### src/rtl/ber_seq_ctrl.sv
`default_nettype none
// ============================================================================
// Module   : ber_seq_ctrl
// Brief    : Per-lane sequencer for the PRBS9 BER checker. Sweeps the
//            reference delay to find alignment. Runs a bounded error-count
//            window with loss-of-lock detection. Reports counts and status.
// Revision : 1.0 - initial release
// ============================================================================
module ber_seq_ctrl #(
  parameter int PRBS_LEN    = 511,
  parameter int WIN_LEN     = 511,
  parameter int SETTLE_SYMS = 8,
  parameter int COUNT_LEN   = 261121,
  parameter int LOL_THR     = 128,
  parameter int CNT_W       = 40
) (
  input  logic             clk,
  input  logic             i_reset,
  input  logic             i_en_rate1,
  input  logic             i_err,
  input  logic             i_start,
  input  logic             i_stop,
  output logic [8:0]       o_delay,
  output logic [2:0]       o_state,
  output logic             o_locked,
  output logic             o_done,
  output logic [CNT_W-1:0] o_bit_cnt,
  output logic [CNT_W-1:0] o_err_cnt,
  output logic             o_ber_ok
);

  // Window error count never exceeds WIN_LEN, so this width cannot overflow.
  localparam int c_WIN_W = $clog2(WIN_LEN + 1);
  localparam int c_SET_W = (SETTLE_SYMS > 0) ? $clog2(SETTLE_SYMS + 1) : 1;

  localparam logic [c_WIN_W-1:0] c_WIN_LEN    = c_WIN_W'(WIN_LEN);
  localparam logic [c_SET_W-1:0] c_SETTLE     = c_SET_W'(SETTLE_SYMS);
  localparam logic [8:0]         c_LAST_DELAY = 9'(PRBS_LEN - 1);
  localparam logic [CNT_W-1:0]   c_COUNT_LEN  = CNT_W'(COUNT_LEN);
  localparam bit                 c_COUNT_EN   = (COUNT_LEN != 0);
  localparam logic [31:0]        c_LOL_THR    = 32'(LOL_THR);

  typedef enum logic [2:0] {
    S_IDLE   = 3'd0,
    S_SETTLE = 3'd1,
    S_SEARCH = 3'd2,
    S_COUNT  = 3'd3,
    S_DONE   = 3'd4
  } state_t;

  state_t               r_state,      w_state_nxt;
  state_t               r_target,     w_target_nxt;
  logic [8:0]           r_delay,      w_delay_nxt;
  logic [8:0]           r_best_delay, w_best_delay_nxt;
  logic [c_WIN_W-1:0]   r_best_err,   w_best_err_nxt;
  logic [c_WIN_W-1:0]   r_win_cnt,    w_win_cnt_nxt;
  logic [c_WIN_W-1:0]   r_win_err,    w_win_err_nxt;
  logic [c_SET_W-1:0]   r_settle_cnt, w_settle_cnt_nxt;
  logic [CNT_W-1:0]     r_bit_cnt,    w_bit_cnt_nxt;
  logic [CNT_W-1:0]     r_err_cnt,    w_err_cnt_nxt;
  logic                 r_locked,     w_locked_nxt;
  logic                 r_done,       w_done_nxt;
  logic                 r_ber_ok,     w_ber_ok_nxt;

  logic [c_WIN_W-1:0]   w_win_cnt_inc;
  logic [c_WIN_W-1:0]   w_win_err_acc;
  logic                 w_win_end;
  logic [c_SET_W-1:0]   w_settle_inc;
  logic                 w_settle_end;
  logic [CNT_W-1:0]     w_bit_inc;
  logic [CNT_W-1:0]     w_err_inc;
  logic                 w_new_best;
  logic                 w_lol;

  // Shared arithmetic for the window, settle and saturating event counters.
  always_comb begin
    w_win_cnt_inc = r_win_cnt + c_WIN_W'(1);
    w_win_err_acc = r_win_err + c_WIN_W'(i_err);
    w_win_end     = (w_win_cnt_inc == c_WIN_LEN);
    w_settle_inc  = r_settle_cnt + c_SET_W'(1);
    w_settle_end  = (w_settle_inc >= c_SETTLE);
    w_bit_inc     = (&r_bit_cnt) ? r_bit_cnt : r_bit_cnt + CNT_W'(1);
    w_err_inc     = (i_err && !(&r_err_cnt)) ? r_err_cnt + CNT_W'(1) : r_err_cnt;
    // Strict compare: on a tie the earlier (lower) delay is kept.
    w_new_best    = (w_win_err_acc < r_best_err);
    w_lol         = (32'(w_win_err_acc) > c_LOL_THR);
  end

  // Next-state and next-value logic for the sequencer.
  always_comb begin
    w_state_nxt      = r_state;
    w_target_nxt     = r_target;
    w_delay_nxt      = r_delay;
    w_best_delay_nxt = r_best_delay;
    w_best_err_nxt   = r_best_err;
    w_win_cnt_nxt    = r_win_cnt;
    w_win_err_nxt    = r_win_err;
    w_settle_cnt_nxt = r_settle_cnt;
    w_bit_cnt_nxt    = r_bit_cnt;
    w_err_cnt_nxt    = r_err_cnt;
    w_locked_nxt     = r_locked;
    w_done_nxt       = 1'b0;

    if (i_stop) begin
      // Abort: counters are left intact so they can still be read out.
      w_state_nxt      = S_IDLE;
      w_locked_nxt     = 1'b0;
      w_settle_cnt_nxt = '0;
      w_win_cnt_nxt    = '0;
      w_win_err_nxt    = '0;
    end else begin
      case (r_state)
        S_IDLE, S_DONE: begin
          if (i_start) begin
            w_state_nxt      = S_SETTLE;
            w_target_nxt     = S_SEARCH;
            w_delay_nxt      = '0;
            w_best_delay_nxt = '0;
            w_best_err_nxt   = '1;
            w_bit_cnt_nxt    = '0;
            w_err_cnt_nxt    = '0;
            w_locked_nxt     = 1'b0;
            w_settle_cnt_nxt = '0;
            w_win_cnt_nxt    = '0;
            w_win_err_nxt    = '0;
          end
        end

        S_SETTLE: begin
          // Errors are ignored here while the compare pipeline flushes.
          if (i_en_rate1) begin
            w_settle_cnt_nxt = w_settle_inc;
            if (w_settle_end) begin
              w_state_nxt      = r_target;
              w_settle_cnt_nxt = '0;
              w_win_cnt_nxt    = '0;
              w_win_err_nxt    = '0;
              if (r_target == S_COUNT) begin
                w_locked_nxt = 1'b1;
              end
            end
          end
        end

        S_SEARCH: begin
          if (i_en_rate1) begin
            w_win_cnt_nxt = w_win_cnt_inc;
            w_win_err_nxt = w_win_err_acc;
            if (w_win_end) begin
              w_win_cnt_nxt    = '0;
              w_win_err_nxt    = '0;
              w_settle_cnt_nxt = '0;
              w_state_nxt      = S_SETTLE;
              if (w_new_best) begin
                w_best_err_nxt   = w_win_err_acc;
                w_best_delay_nxt = r_delay;
              end
              if ((w_win_err_acc == '0) || (r_delay == c_LAST_DELAY)) begin
                // Park on the best delay found, including this window's.
                w_delay_nxt  = w_new_best ? r_delay : r_best_delay;
                w_target_nxt = S_COUNT;
              end else begin
                w_delay_nxt  = r_delay + 9'd1;
                w_target_nxt = S_SEARCH;
              end
            end
          end
        end

        S_COUNT: begin
          if (i_en_rate1) begin
            w_bit_cnt_nxt = w_bit_inc;
            w_err_cnt_nxt = w_err_inc;
            w_win_cnt_nxt = w_win_cnt_inc;
            w_win_err_nxt = w_win_err_acc;
            if (w_win_end) begin
              w_win_cnt_nxt = '0;
              w_win_err_nxt = '0;
            end
            // Loss of lock outranks completion in the same cycle.
            if (w_win_end && w_lol) begin
              w_locked_nxt     = 1'b0;
              w_bit_cnt_nxt    = '0;
              w_err_cnt_nxt    = '0;
              w_delay_nxt      = '0;
              w_best_delay_nxt = '0;
              w_best_err_nxt   = '1;
              w_settle_cnt_nxt = '0;
              w_state_nxt      = S_SETTLE;
              w_target_nxt     = S_SEARCH;
            end else if (c_COUNT_EN && (w_bit_inc == c_COUNT_LEN)) begin
              w_state_nxt = S_DONE;
              w_done_nxt  = 1'b1;
            end
          end
        end

        default: begin
          w_state_nxt = S_IDLE;
        end
      endcase
    end

    w_ber_ok_nxt = (w_state_nxt == S_DONE) && (w_err_cnt_nxt == '0);
  end

  // State and datapath registers with synchronous reset.
  always_ff @(posedge clk) begin
    if (i_reset) begin
      r_state      <= S_IDLE;
      r_target     <= S_SEARCH;
      r_delay      <= '0;
      r_best_delay <= '0;
      r_best_err   <= '1;
      r_win_cnt    <= '0;
      r_win_err    <= '0;
      r_settle_cnt <= '0;
      r_bit_cnt    <= '0;
      r_err_cnt    <= '0;
      r_locked     <= 1'b0;
      r_done       <= 1'b0;
      r_ber_ok     <= 1'b0;
    end else begin
      r_state      <= w_state_nxt;
      r_target     <= w_target_nxt;
      r_delay      <= w_delay_nxt;
      r_best_delay <= w_best_delay_nxt;
      r_best_err   <= w_best_err_nxt;
      r_win_cnt    <= w_win_cnt_nxt;
      r_win_err    <= w_win_err_nxt;
      r_settle_cnt <= w_settle_cnt_nxt;
      r_bit_cnt    <= w_bit_cnt_nxt;
      r_err_cnt    <= w_err_cnt_nxt;
      r_locked     <= w_locked_nxt;
      r_done       <= w_done_nxt;
      r_ber_ok     <= w_ber_ok_nxt;
    end
  end

  assign o_delay   = r_delay;
  assign o_state   = r_state;
  assign o_locked  = r_locked;
  assign o_done    = r_done;
  assign o_bit_cnt = r_bit_cnt;
  assign o_err_cnt = r_err_cnt;
  assign o_ber_ok  = r_ber_ok;

endmodule
`default_nettype wire

### config.mk
export PLATFORM = ihp-sg13g2
export DESIGN_NAME = ber_seq_ctrl
export DESIGN_NICKNAME = d
export VERILOG_FILES = /design/src/rtl/ber_seq_ctrl.sv
export SDC_FILE = /design/constraint.sdc
export NUM_CORES = 1
export LEC_CHECK = 0
export BUFFER_PORTS_ARGS = -buffer_cell sg13g2_buf_4
export CAP_MARGIN = 20
export CORE_UTILIZATION = 25
export DETAILED_ROUTE_END_ITERATION = 10
export PLACE_DENSITY_LB_ADDON = 0.05
export SLEW_MARGIN = 20
export SYNTH_ARGS = -nofsm -noshare
export SYNTH_HDL_FRONTEND = slang
export SYNTH_SLANG_ARGS = --single-unit
### constraint.sdc
create_clock -name clk -period 5.1 [get_ports clk]
set_input_delay 0.255 -clock clk [delete_from_list [all_inputs] [get_ports clk]]
set_output_delay 0.255 -clock clk [all_outputs]
set_load 0.01 [all_outputs]
======== Word-level counts from Yosys, hierarchy flattened ========
Cells that the tools add are included.
word-level totals
  bits of input ports ..................... 6
  bits in registers ....................... 138
  output and inout bits ................... 95
  logic and storage cells ................. 139
operators by class
  reductions and logical operators ........ 25
  equality and inequality tests ........... 19
  add/sub/neg operators ................... 6
  multiplexer cells ....................... 70
  bitwise gates (word level) .............. 3
  magnitude comparators ................... 3
operators with widths
  operator                                                              number
  40-bit 2-to-1 mux                                                     9
  9-bit 2-to-1 mux                                                      21
  40-bit one-hot mux with 2 select lines                                2
  9-bit one-hot mux with 3 select lines                                 5
  40-bit by 1-bit adder with 40-bit output, second input constant       2
  40-bit AND reduction                                                  2
  3-bit 2-to-1 mux                                                      14
  40-bit by 18-bit == test with 1-bit output, second input constant     1
  40-bit logical NOT                                                    1
  4-bit 2-to-1 mux                                                      7
  7-bit AND reduction                                                   3
  9-bit by 1-bit adder with 9-bit output, second input constant         2
  9-bit == test, second input constant                                  2
  2-bit != test, second input constant                                  9
  4-bit one-hot mux with 4 select lines                                 1
  3-bit one-hot mux with 4 select lines                                 1
  9-bit by 1-bit adder with 9-bit output                                1
  3-bit by 2-bit == test with 1-bit output, second input constant       3
  9-bit by 8-bit > comparator with 1-bit output, second input constant  1
  9-bit logical NOT                                                     1
  9-bit less-than comparator                                            1
  3-bit one-hot mux with 3 select lines                                 1
  3-bit nonzero test                                                    3
  1-bit 2-to-1 mux                                                      8
  other kinds (18)                                                      25

======== Longest topological paths before layout ========
Gate-level depths: netlist of run 1.
  depth in word-level cells ............... 10
  mapped depth ............................ 15
  depth with buffers taken out ............ 10

======== Worst setup path after synthesis of run 1 ========
No wires, ideal clock.
  kind .................................... register to register
  from .................................... register r_err_cnt[20] (netlist: o_err_cnt[20])
  to ...................................... register r_ber_ok (netlist: o_ber_ok)
  stages on the path, launching flop included .. 14
  library setup time ...................... 0.120 ns
  data arrival time ....................... 1.858 ns
  path slack .............................. 3.121 ns
  period minus slack after synthesis ...... 1.979 ns
  data required time ...................... 4.980 ns
  path buffers ............................ 3
  cell sequence ........................... dfrbpq_1 > buf_1 > and2_1 > and4_1 > buf_1 > and4_1 > buf_8 > a21oi_2 > a221oi_1 > a21o_1 > and4_2 > nand4_1 > nor4_2 > and4_1
between the ends
  longest elaborated chain between the ends .. 10
  elaborated cells between the ends (all ways) .. 12
  classes of those cells .................. 1 x add/sub; 6 x mux; 5 x reduce/logical
RTL lines
  what                                                                              RTL line  source
  start: declaration                                                                60        logic [CNT_W-1:0] r_err_cnt, w_err_cnt_nxt;
  start signal: assignment                                                          233       r_err_cnt <= w_err_cnt_nxt;
  branches (longest 7 deep; another with 40-bit by 1-bit adder with 40-bit output)  --
  40-bit 2-to-1 mux *                                                               104       if (i_stop) begin
  40-bit logical NOT *                                                              204       w_ber_ok_nxt = (w_state_nxt == S_DONE) && (w_err_cnt_nxt == '0);
  1-bit logical AND *                                                               204
  end signal: assignment                                                            236       r_ber_ok <= w_ber_ok_nxt;
  end: declaration                                                                  63        logic r_ber_ok, w_ber_ok_nxt;
Mark *: on every way between the ends.
A chain may end at the register's enable or synchronous reset.

======== Final worst setup path of run 1 ========
  from .................................... register r_win_cnt[1]
  to ...................................... register r_ber_ok (netlist: o_ber_ok)
between the ends
  longest elaborated chain between the ends .. 9
  elaborated cells between the ends (all ways) .. 16
  classes of those cells .................. 1 x add/sub; 2 x eq/ne; 10 x mux; 3 x reduce/logical
RTL lines
  what                                                                                                    RTL line  source
  start: declaration                                                                                      56        logic [c_WIN_W-1:0] r_win_cnt, w_win_cnt_nxt;
  start signal: assignment                                                                                229       r_win_cnt <= w_win_cnt_nxt;
  9-bit by 1-bit adder with 9-bit output *                                                                77        w_win_cnt_inc = r_win_cnt + c_WIN_W'(1);
  9-bit == test *                                                                                         79        w_win_end = (w_win_cnt_inc == c_WIN_LEN);
  1-bit logical AND                                                                                       181       if (w_win_end && w_lol) begin
  40-bit 2-to-1 mux / 3-bit 2-to-1 mux (equally long branches)                                            181
  40-bit 2-to-1 mux / 3-bit 2-to-1 mux (equally long branches)                                            171       if (i_en_rate1) begin
  40-bit one-hot mux with 2 select lines / 3-bit one-hot mux with 4 select lines (equally long branches)  112       case (r_state)
  40-bit 2-to-1 mux / 3-bit 2-to-1 mux (equally long branches)                                            104
  40-bit logical NOT / 3-bit == test (equally long branches)                                              204
  1-bit logical AND *                                                                                     204
Mark *: on every way between the ends. The rest lies on a longest branch, timed or not.

==> flow_metrics.py, run 1 <==
metrics = {
    "run_status": {
        "status": "finished with violations",
        "violations": "max-fanout violations",
    },
    "synth": {
        "dominantRegCellSynth": "dfrbpq_1",
        "synth_cells": 1239,
        "syn_area_um2": 17100,
        "ys_ff_latch": 135,
        "synth_cell_types": 40,
        "synth_warnings": 1,
        "seq_area_frac_synth_pct": 38.7,
        "avgSynthCellArea_um2": 13.8,
    },
    "power_and_ir_drop": {
        "p_int_uw": 2380,
        "power.switching_uw": 469,
        "p_comb_share_pct": 2.5,
        "p_leak_uw": 3.00,
        "ir_drop_v": 0.00311,
        "power_per_cell_area_nw_per_um2": 141,
        "seqPwrFrac_pct": 50.1,
        "clkPwrFrac_pct": 47.4,
        "sw_frac_of_total_pct": 16.5,
    },
    "worst_hold_path": {
        "hold_path.class": "in -> reg",
        "holdPathStages": 2,
        "hold_start": "i_reset",
    },
    "global_routing": {
        "grt_max_degree": 17,
        "antenna_found_initial": 0,
        "grt_overflow": 0,
        "grt_pass1_wl_mm": 68.9,
        "first_global_vias": 9299,
        "gr-usage-all-layers_pct": 6.82,
    },
    "cells_and_area": {
        "multi_input_area_um2": 8800,
        "antennaDiodeCount": 0,
        "layout.nets": 1475,
        "drive_above_1_share_pct": 11.7,
        "fill_cells": 4641,
        "area_growth_pct": 18.6,
        "seq_area_um2": 6610,
    },
    "clock_tree": {
        "htree_levels": 5,
        "postCtsSetupRepairBufs": 0,
        "cts_hold_buf": 0,
        "insertion_delay_ns": 0.38,
        "clk_path_buf_depth": 3,
        "cts-root-buf": "buf_8",
        "numCtsBuffers": 49,
        "cts_tree": "built",
        "clk_pin_slew_ns": 0.03,
        "ctsResizeCount": 0,
        "cts.sinks": 135,
    },
    "job": {
        "maxCapViolations": 0,
    },
    "placement": {
        "port-buffer-count": 100,
        "dpl.hpwl_mm": 35.5,
        "dp_slack_ns": 2.35,
        "gp_congestion": 0.482,
    },
    "route": {
        "avgRoutedWirePerCell_um": 30.9,
        "drt_pass1_iterations": 4,
        "wl_mm": 45.6,
        "viasPerCell": 6.15,
        "drc": 0,
        "vias": 9065,
        "first_iter_violations": 546,
        "drtAntennaViolNets": 0,
    },
    "worst_setup_path": {
        "crit_chain": "nand4_1 > nor4_2 > nand2_2 > nor3_2 > nor2b_1 > buf_1 > buf_1 > a21o_1 > a221oi_1 > nand3_1 > nor4_2 > and4_1",
        "crit_fanout": 8,
        "cp-end-kind": "flip-flop",
        "timing.rr.start": "r_win_cnt[1]$_SDFFE_PP0P_",
        "cp_data_required_time_ns": 5.37,
        "max_stage_delay_ns": 0.33,
        "crit_type": "reg -> reg",
        "critPathLaunch": "r_win_cnt[1]$_SDFFE_PP0P_",
        "cp.arrival_ns": 2.97,
        "crit_slowest_cell": "nor4_2",
        "reg2reg_depth": 12,
        "worst_setup_path_start_kind": "flip-flop",
    },
    "sta": {
        "hold_viol_final": 0,
        "worstMarginPinSlew_ns": 0.409,
        "rsz0062_at_grt": "no",
        "drv_fanout": 1,
        "finalCritPeriodShare_pct": 53.0,
        "fmax_ghz": 0.370,
        "fin_ws_ns": 2.40,
        "final.setup.tns_ns": 0,
        "setup_viol": 0,
        "maxSlewViolCount": 0,
        "max_slew_margin_pct": 83.7,
        "clock_skew_ns": 0.0103,
        "period_needed_ns": 2.70,
    },
    "floorplanning": {
        "fp-row-count": 68,
        "ios": 101,
        "initial_core_util_pct": 25.5,
        "die_width_um": 296,
        "core_um2": 67100,
        "taps": 0,
        "dieArea_um2": 87900,
        "chipHeight_um": 296,
    },
}
[worst paths after layout]
path,to,slack [ns]
worst max-delay path,o_ber_ok$_SDFF_PP0_,2.40
worst max register to register,o_ber_ok$_SDFF_PP0_,2.40
worst min-delay path,r_best_err[1]$_SDFFE_PP1P_,0.07
worst min register to register,o_locked$_SDFFE_PP0P_,0.32
[cell usage in the layout, fill, tap and decap left out, types with 30 or more instances in the layout]
cell      Yosys  final
nand2b_1     30     30
buf_8        13     33
o21ai_1     131    131
and2_1       43     43
a21oi_1     111    111
a21o_1       44     44
a22oi_1      52     52
nor2_1      135    135
tiehi         1    135
buf_4        17    100
nor3_1       36     36
inv_1        60     67
nand3_1      49     49
buf_1        86     75
nand2_1      87     87
nand4_1      37     37
dfrbpq_1    135    135
[power by group through the flow]
stage               Sequential [uW]  Combinational, uW  Clock, uW
finish                         1430               71.3       1350
detailed placement             1440               71.5          0
CTS                            1430               71.7       1380
global placement               1440               72.2          0
floorplan                      1440               51.5          0
global route                   1420               82.1       1440
[metrics by stage]
stage / total power [uW] / std cells / instance area, um2 / utilization (%) / hold slack, ns
4_1_cts: 2880 / 1474 / 20300 / 30.2 / 0.0375
3_5_place_dp: 1510 / 1418 / 18700 / 27.9 / 0.317
5_1_grt: 2950 / 1474 / 20300 / 30.2 / 0.0339
2_1_floorplan: 1490 / 1373 / 18100 / - / 0.300
3_3_place_gp: 1510 / 1418 / 18700 / 27.9 / 0.310
6_report: 2850 / 1474 / 20300 / 30.2 / 0.0728
[critical path: cells and delay by family (launching register included)]
kind	cells	cell delay, ns
AO/OA/AOI/OAI	2	0.30
buffers and inverters	2	0.39
flip-flops	1	0.23
AND/OR/NAND/NOR	8	1.67
[metal layers]
metal	vias to the layer above	GRT usage (%)	routed length, um
Metal1	4731	-	-
Metal2	4211	16.5	24000
Metal3	121	11.3	20900
Metal4	2	0.0727	628
Metal5	-	0	7
[cells by family (layout without fill, tap and decap cells)]
family	count (synthesis)	after routing	synth area share, %
buf+inv	190	291	9.76
simple gates	538	538	28.7
mux	8	8	0.850
compound gates	348	348	20.3
flops	135	135	38.7
other cells	1	135	0.0425
xor+xnor	19	19	1.61
[synthesized netlist by cell type (3+ instances only)]
cell type    n  area share (%)
buf_8       13             1.8
and2_1      43             2.3
nor3_2       4            0.38
nor3_1      36             1.9
buf_4       17             1.4
or2_2        3            0.19
mux2_1       8            0.85
a221oi_1     8            0.68
nor4_2       7            0.89
nand2_1     87             3.7
nand3b_1     3            0.22
a22oi_1     52             3.3
nand3_1     49             2.6
a21o_1      44             3.3
buf_2       13            0.69
nand2b_1    30             1.6
xnor2_1     10            0.85
and4_1      16             1.4
o21ai_1    131             7.0
or3_1        6            0.45
a21oi_1    111             5.9
inv_1       60             1.9
dfrbpq_1   135              39
and3_1      12            0.89
nand4_1     37             2.4
nor2b_1     21             1.1
buf_1       86             3.7
nor2_1     135             5.7
or2_1       18            0.96
nor4_1      21             1.3
xor2_1       9            0.76
[sequential cells by signal (all words and copies together) (netlist names)]
name,flops
o_ber_ok,1
o_bit_cnt,40
o_delay,9
o_done,1
o_err_cnt,40
o_locked,1
o_state,3
r_best_delay,9
r_best_err,9
r_settle_cnt,3
r_target,1
r_win_cnt,9
r_win_err,9
[layout make-up]
class,count,share of cell area (%)
flip-flops and latches,135,32.7
repair buffers,175,9.85
clock buffers,49,7.43
inverters,60,1.61
clock inverters,7,0.188
tie cells,135,4.84
multi-input cells,913,43.4
(Power assumes the default switching activity.)
==> run 2, diff against run 1 <==
ABC_AREA = 1   (was not set)
clock period = 2.71 ns   (was 5.1 ns; I/O delays follow)
==> flow_metrics.py, run 2 <==
metrics = {
    "run_status": {
        "status": "finished with violations",
        "violations": "max-fanout violations, negative setup slack",
    },
    "route": {
        "drt_pass1_iterations": 4,
        "viasPerCell": 5.06,
        "drtAntennaViolNets": 0,
        "wl_mm": 39.3,
        "drc": 0,
        "first_iter_violations": 323,
        "avgRoutedWirePerCell_um": 23.1,
        "vias": 8593,
    },
    "worst_setup_path": {
        "worst_setup_path_start_kind": "flip-flop",
        "reg2reg_depth": 36,
        "cp-end-kind": "flip-flop",
        "max_stage_delay_ns": 0.18,
        "crit_type": "reg -> reg",
        "cp_data_required_time_ns": 2.96,
        "cpMostUsedCell": "buf_1",
        "crit_fanout": 4,
        "cp.arrival_ns": 3.31,
        "timing.rr.start": "o_bit_cnt[1]$_SDFFE_PP0P_",
        "reg2reg_slack_ns": -0.35,
        "r2r_end": "o_state[0]$_SDFF_PP0_",
        "crit_slowest_cell": "dfrbpq_2",
    },
    "power_and_ir_drop": {
        "p_leak_uw": 2.43,
        "power_per_cell_area_nw_per_um2": 252,
        "fin_total_pwr_uw": 5430,
        "ir_drop_v": 0.00558,
    },
    "cells_and_area": {
        "antennaDiodeCount": 0,
        "layout.nets": 1698,
        "fin_cells": 1699,
        "final_cell_mix": "buf_1 (311), nand2_1 (184), nor2_1 (135), tiehi (135), dfrbpq_1 (132)",
        "area_growth_pct": 43.0,
        "layout_commonest_cell": "buf_1",
        "drive_above_1_share_pct": 14.2,
    },
    "placement": {
        "placed_cells": 1615,
        "dp_slack_ns": -0.342,
        "dpl.hpwl_mm": 31.5,
        "port-buffer-count": 100,
        "gp_congestion": 0.477,
    },
    "synth": {
        "seq_area_frac_synth_pct": 44.0,
        "dominantRegCellSynth": "dfrbpq_1",
        "avgSynthCellArea_um2": 13.6,
        "ys_ff_latch": 135,
        "synth_cell_types": 33,
        "synth_compound_area_share_pct": 15.0,
        "ys_top_cells_by_count": "nand2_1 (191), nor2_1 (146), dfrbpq_1 (135)",
        "synth_warnings": 1,
        "muxShareOfSynthArea_pct": 0.121,
        "syn_area_um2": 15000,
        "synthXorXnorAreaFrac_pct": 5.60,
        "synth_cells": 1110,
        "synth_top_area_share_pct": 44.0,
        "yosysTopAreaCell": "dfrbpq_1",
        "synth_area_leaders": "dfrbpq_1 (44%), nand2_1 (9.2%), nor2_1 (7.0%)",
        "yosys.cell_count.top_type": "nand2_1",
        "synthSimpleGateAreaFrac_pct": 28.2,
        "synth_comb_area_leader": "simple AND/OR/NAND/NOR gates",
    },
    "clock_tree": {
        "cts_tree": "built",
        "cts.sinks": 135,
        "clk_pin_slew_ns": 0.03,
        "clk_path_buf_depth": 3,
        "cts-root-buf": "buf_8",
        "htree_levels": 5,
        "insertion_delay_ns": 0.38,
        "numCtsBuffers": 49,
    },
    "floorplanning": {
        "fp-row-count": 64,
        "die_width_um": 280,
        "ios": 101,
        "dieArea_um2": 78600,
        "taps": 0,
        "core_um2": 59200,
        "chipHeight_um": 280,
        "initial_core_util_pct": 25.4,
    },
    "sta": {
        "fmax_ghz": 0.327,
        "fin_ws_ns": -0.348,
        "maxSlewViolCount": 0,
        "period_needed_ns": 3.06,
        "drv_fanout": 1,
        "hold_viol_final": 0,
        "max_slew_margin_pct": 87.5,
        "setup_viol": 45,
        "clock_skew_ns": 0.00546,
        "rsz0062_at_grt": "yes",
        "finalCritPeriodShare_pct": 113,
        "worstMarginPinSlew_ns": 0.314,
    },
    "global_routing": {
        "antenna_found_initial": 0,
        "gr-usage-all-layers_pct": 6.67,
        "grt_pass1_wl_mm": 60.5,
        "first_global_vias": 9252,
        "grt_overflow": 0,
        "grt_max_degree": 17,
    },
    "worst_hold_path": {
        "min_to": "o_state[1]$_SDFF_PP0_",
        "hold_path.class": "in -> reg",
        "hold_start": "i_en_rate1",
        "holdPathStages": 4,
    },
    "job": {
        "maxCapViolations": 0,
    },
}
## run 2: cell count changes in the layout (fill, tap and decap cells not counted), moves of 25 or more
| cell | before | now |
|---|---|---|
| a21oi_1 | 111 | 81 |
| inv_1 | 67 | 128 |
| xnor2_1 | 10 | 47 |
| a21o_1 | 44 | 19 |
| buf_1 | 75 | 311 |
| and2_1 | 43 | 10 |
| o21ai_1 | 131 | 66 |
| nand2_1 | 87 | 184 |
## run 2: through the flow
stage          instance area (um2)  utilization, %  hold WS (ns)  setup TNS, ns
4_1_cts                      21300            36.0        0.0145         -12.51
3_5_place_dp                 19600            33.1         0.276         -12.01
5_1_grt                      21500            36.3        0.0243         -28.77
3_3_place_gp                 19600            33.1         0.280         -11.00
2_1_floorplan                16100               -         0.262         -23.49
6_report                     21500            36.3        0.0366         -11.32
## run 2: final cells by class
cell class / count / area [um2]
fill: 4022 / 37700
multi-input combinational: 804 / 7510
sequential: 135 / 6620
timing repair buffer: 444 / 4170
clock buffer: 51 / 1520
tie: 135 / 980
inverter: 123 / 684
clock inverter: 7 / 38.1
## run 2: power by group
group / total (uW) / switching, uW / internal (uW)
clock network: 2580 / 813 / 1770
logic: 143 / 109 / 34.3
registers: 2700 / 5.42 / 2700
total: 5430 / 927 / 4500
## run 2: worst max-delay path by stage
stage                              start                     to  slack, ns  depth (start not counted)
6_report       o_bit_cnt[1]$_SDFFE_PP0P_  o_state[0]$_SDFF_PP0_      -0.35                         36
2_1_floorplan  o_bit_cnt[2]$_SDFFE_PP0P_  o_state[0]$_SDFF_PP0_      -0.68                         24
3_3_place_gp                       i_err    o_ber_ok$_SDFF_PP0_      -0.31                         30
4_1_cts        o_bit_cnt[2]$_SDFFE_PP0P_  o_state[0]$_SDFF_PP0_      -0.35                         25
5_1_grt        o_bit_cnt[2]$_SDFFE_PP0P_  o_state[0]$_SDFF_PP0_      -0.74                         24
3_5_place_dp   o_bit_cnt[2]$_SDFFE_PP0P_  o_state[0]$_SDFF_PP0_      -0.34                         25
## run 2: critical path, delay by kind of cell, from the launching register on
| family | cells | cell delay [ns] |
|---|---|---|
| simple gates | 23 | 1.83 |
| buf+inv | 10 | 0.73 |
| compound gates | 3 | 0.18 |
| flops | 1 | 0.18 |
## run 2: repair_timing
action / 4_1_cts / 5_1_grt
cloned: 0 / 0
resized for setup: 9 / 38
setup buffers: 13 / 16
endpoints found under the hold margin: 6 / 0
hold buffers: 2 / 0
endpoints found under the setup margin: 45 / 61
pin swaps: 1 / 11
## run 2: cells by family (layout without fill, tap and decap cells)
kind of cell	count (synthesis)	after routing
muxes	1	1
AOI/OAI and AO/OA	229	229
buffers and inverters	170	625
xor gates and xnor gates	58	58
and+or+nand+nor	516	516
other	1	135
DFF	135	135
## run 2: per-layer routing
layer / GRT usage (%) / wire, um / vias to the layer above
Metal5: 0 / 0 / -
Metal4: 0.00548 / 483 / 0
Metal3: 11.4 / 18100 / 52
Metal2: 15.6 / 20700 / 3715
Metal1: - / - / 4826
==> run 3, diff against run 2 <==
GPL_TIMING_DRIVEN = 0   (was not set)
RECOVER_POWER = 100   (was not set)
==> flow_metrics.py, run 3 (synthesis gave the netlist of run 2 again) <==
metrics = {
    "cells_and_area": {
        "antennaDiodeCount": 0,
        "multi_input_area_um2": 7640,
        "fill_cells": 4064,
        "final_cell_mix": "nand2_1 (173), buf_1 (161), tiehi (135)",
        "drive_above_1_share_pct": 16.5,
        "seq_area_um2": 6630,
        "layout.nets": 1542,
        "final_area_um2": 20800,
        "layout_commonest_cell": "nand2_1",
        "utilization_pct": 35.1,
        "area_growth_pct": 38.1,
    },
    "route": {
        "viasPerCell": 5.44,
        "wl_metal2_mm": 21.5,
        "drc": 0,
        "wl_metal3_mm": 18.6,
        "avgRoutedWirePerCell_um": 26.5,
        "vias": 8396,
        "drtAntennaViolNets": 0,
        "wl_mm": 40.9,
        "drt_pass1_iterations": 4,
        "metal4_wirelength_um": 741,
        "first_iter_violations": 341,
    },
    "global_routing": {
        "antenna_found_initial": 0,
        "grt_max_degree": 17,
        "grt_overflow": 0,
        "grt_pass1_wl_mm": 60.8,
        "first_global_vias": 8675,
        "gr-usage-all-layers_pct": 6.80,
    },
    "sta": {
        "fin_ws_ns": -0.685,
        "clock_skew_ns": 0.00858,
        "maxSlewViolCount": 0,
        "setup_viol": 45,
        "rsz0062_at_grt": "yes",
        "finalCritPeriodShare_pct": 125,
        "worstMarginPinSlew_ns": 0.361,
        "drv_fanout": 1,
        "hold_slack_ns": 0.0338,
        "hold_viol_final": 0,
        "fmax_ghz": 0.295,
        "max_slew_margin_pct": 85.6,
        "period_needed_ns": 3.40,
    },
    "floorplanning": {
        "dieArea_um2": 78600,
        "taps": 0,
        "die_width_um": 280,
        "fp-row-count": 64,
        "ios": 101,
        "initial_core_util_pct": 25.4,
        "chipHeight_um": 280,
        "core_um2": 59200,
    },
    "job": {
        "maxCapViolations": 0,
    },
    "power_and_ir_drop": {
        "ir_drop_v": 0.00891,
        "fin_total_pwr_uw": 5420,
        "p_leak_uw": 2.48,
        "power_per_cell_area_nw_per_um2": 261,
    },
    "clock_tree": {
        "cts_tree": "built",
        "cts.sinks": 135,
        "cts-root-buf": "buf_8",
        "numCtsBuffers": 49,
        "htree_levels": 5,
        "clk_path_buf_depth": 3,
        "insertion_delay_ns": 0.37,
        "clk_pin_slew_ns": 0.03,
        "cts_hold_buf": 0,
    },
    "worst_setup_path": {
        "max_stage_delay_ns": 0.21,
        "reg2reg_depth": 27,
        "worst-path-buf-inv": 4,
        "crit_fanout": 5,
        "cp.arrival_ns": 3.64,
        "cp-end-kind": "flip-flop",
        "r2r_end": "o_state[0]$_SDFF_PP0_",
        "critPathTopFamily": "simple AND/OR/NAND/NOR gates",
        "cpMostUsedCell": "nor3_2",
        "crit_type": "reg -> reg",
        "crit_cells": 27,
        "reg2reg_slack_ns": -0.69,
        "cp_data_required_time_ns": 2.95,
        "timing.rr.start": "o_bit_cnt[1]$_SDFFE_PP0P_",
        "worst_setup_path_start_kind": "flip-flop",
        "crit_slowest_cell": "dfrbpq_2",
    },
    "placement": {
        "dpl.hpwl_mm": 31.3,
        "postPlaceCellArea_um2": 17800,
        "dp_slack_ns": -2.09,
        "port-buffer-count": 97,
        "gp_congestion": 0.471,
    },
    "worst_hold_path": {
        "min_to": "o_state[2]$_SDFF_PP0_",
        "hold_path.class": "in -> reg",
        "hold_start": "i_en_rate1",
        "holdPathStages": 3,
    },
    "run_status": {
        "status": "finished with violations",
        "violations": "max-fanout violations, negative setup slack",
    },
}
run 3: power by group:
part / switching (uW) / internal, uW / total (uW)
clock: 801 / 1760 / 2560
combinational: 115 / 35.2 / 151
sequential: 5.18 / 2700 / 2700
run 3: area by class of cell:
class / instances / share of cell area (%)
buffer: 44 / 2.14
clock buffer: 50 / 7.27
tie: 135 / 4.72
multi-input combinational: 804 / 36.8
sequential: 135 / 31.9
inverter: 123 / 3.37
timing repair buffer: 244 / 13.7
clock inverter: 7 / 0.183
run 3: tightest hold or removal path, stage by stage:
cell and delay (ns):
buf_2 0.10, a21oi_2 0.10, nor2_1 0.03
run 3: metrics by stage:
step | TNS (ns) | std cells
floorplan | -23.49 | 1244
global placement | -76.99 | 1341
detailed placement | -99.14 | 1382
CTS | -36.52 | 1472
global route | -39.88 | 1542
finish | -26.24 | 1542
run 3: how the worst max path moves through the flow:
stage / end / slack, ns / start
floorplan: o_state[0]$_SDFF_PP0_ / -0.68 / o_bit_cnt[2]$_SDFFE_PP0P_
global placement: o_state[0]$_SDFF_PP0_ / -1.44 / o_bit_cnt[2]$_SDFFE_PP0P_
detailed placement: o_bit_cnt[22]$_SDFFE_PP0P_ / -2.09 / o_bit_cnt[2]$_SDFFE_PP0P_
CTS: o_state[0]$_SDFF_PP0_ / -1.12 / o_bit_cnt[2]$_SDFFE_PP0P_
global route: o_state[0]$_SDFF_PP0_ / -1.02 / o_bit_cnt[1]$_SDFFE_PP0P_
finish: o_state[0]$_SDFF_PP0_ / -0.69 / o_bit_cnt[1]$_SDFFE_PP0P_
run 3: timing repair:
action                     4_1_cts  5_1_grt
resized for setup               37      102
pin swaps                       15       54
setup buffers                   33       95
setup endpoints to repair      101      109
run 3: layer usage:
metal / GRT usage [%] / vias up / share of wire [%]
Metal4: 0 / 6 / 1.8
Metal3: 11.5 / 107 / 46
Metal1: - / 4514 / -
Metal5: 0 / - / 0.051
Metal2: 16.1 / 3769 / 53
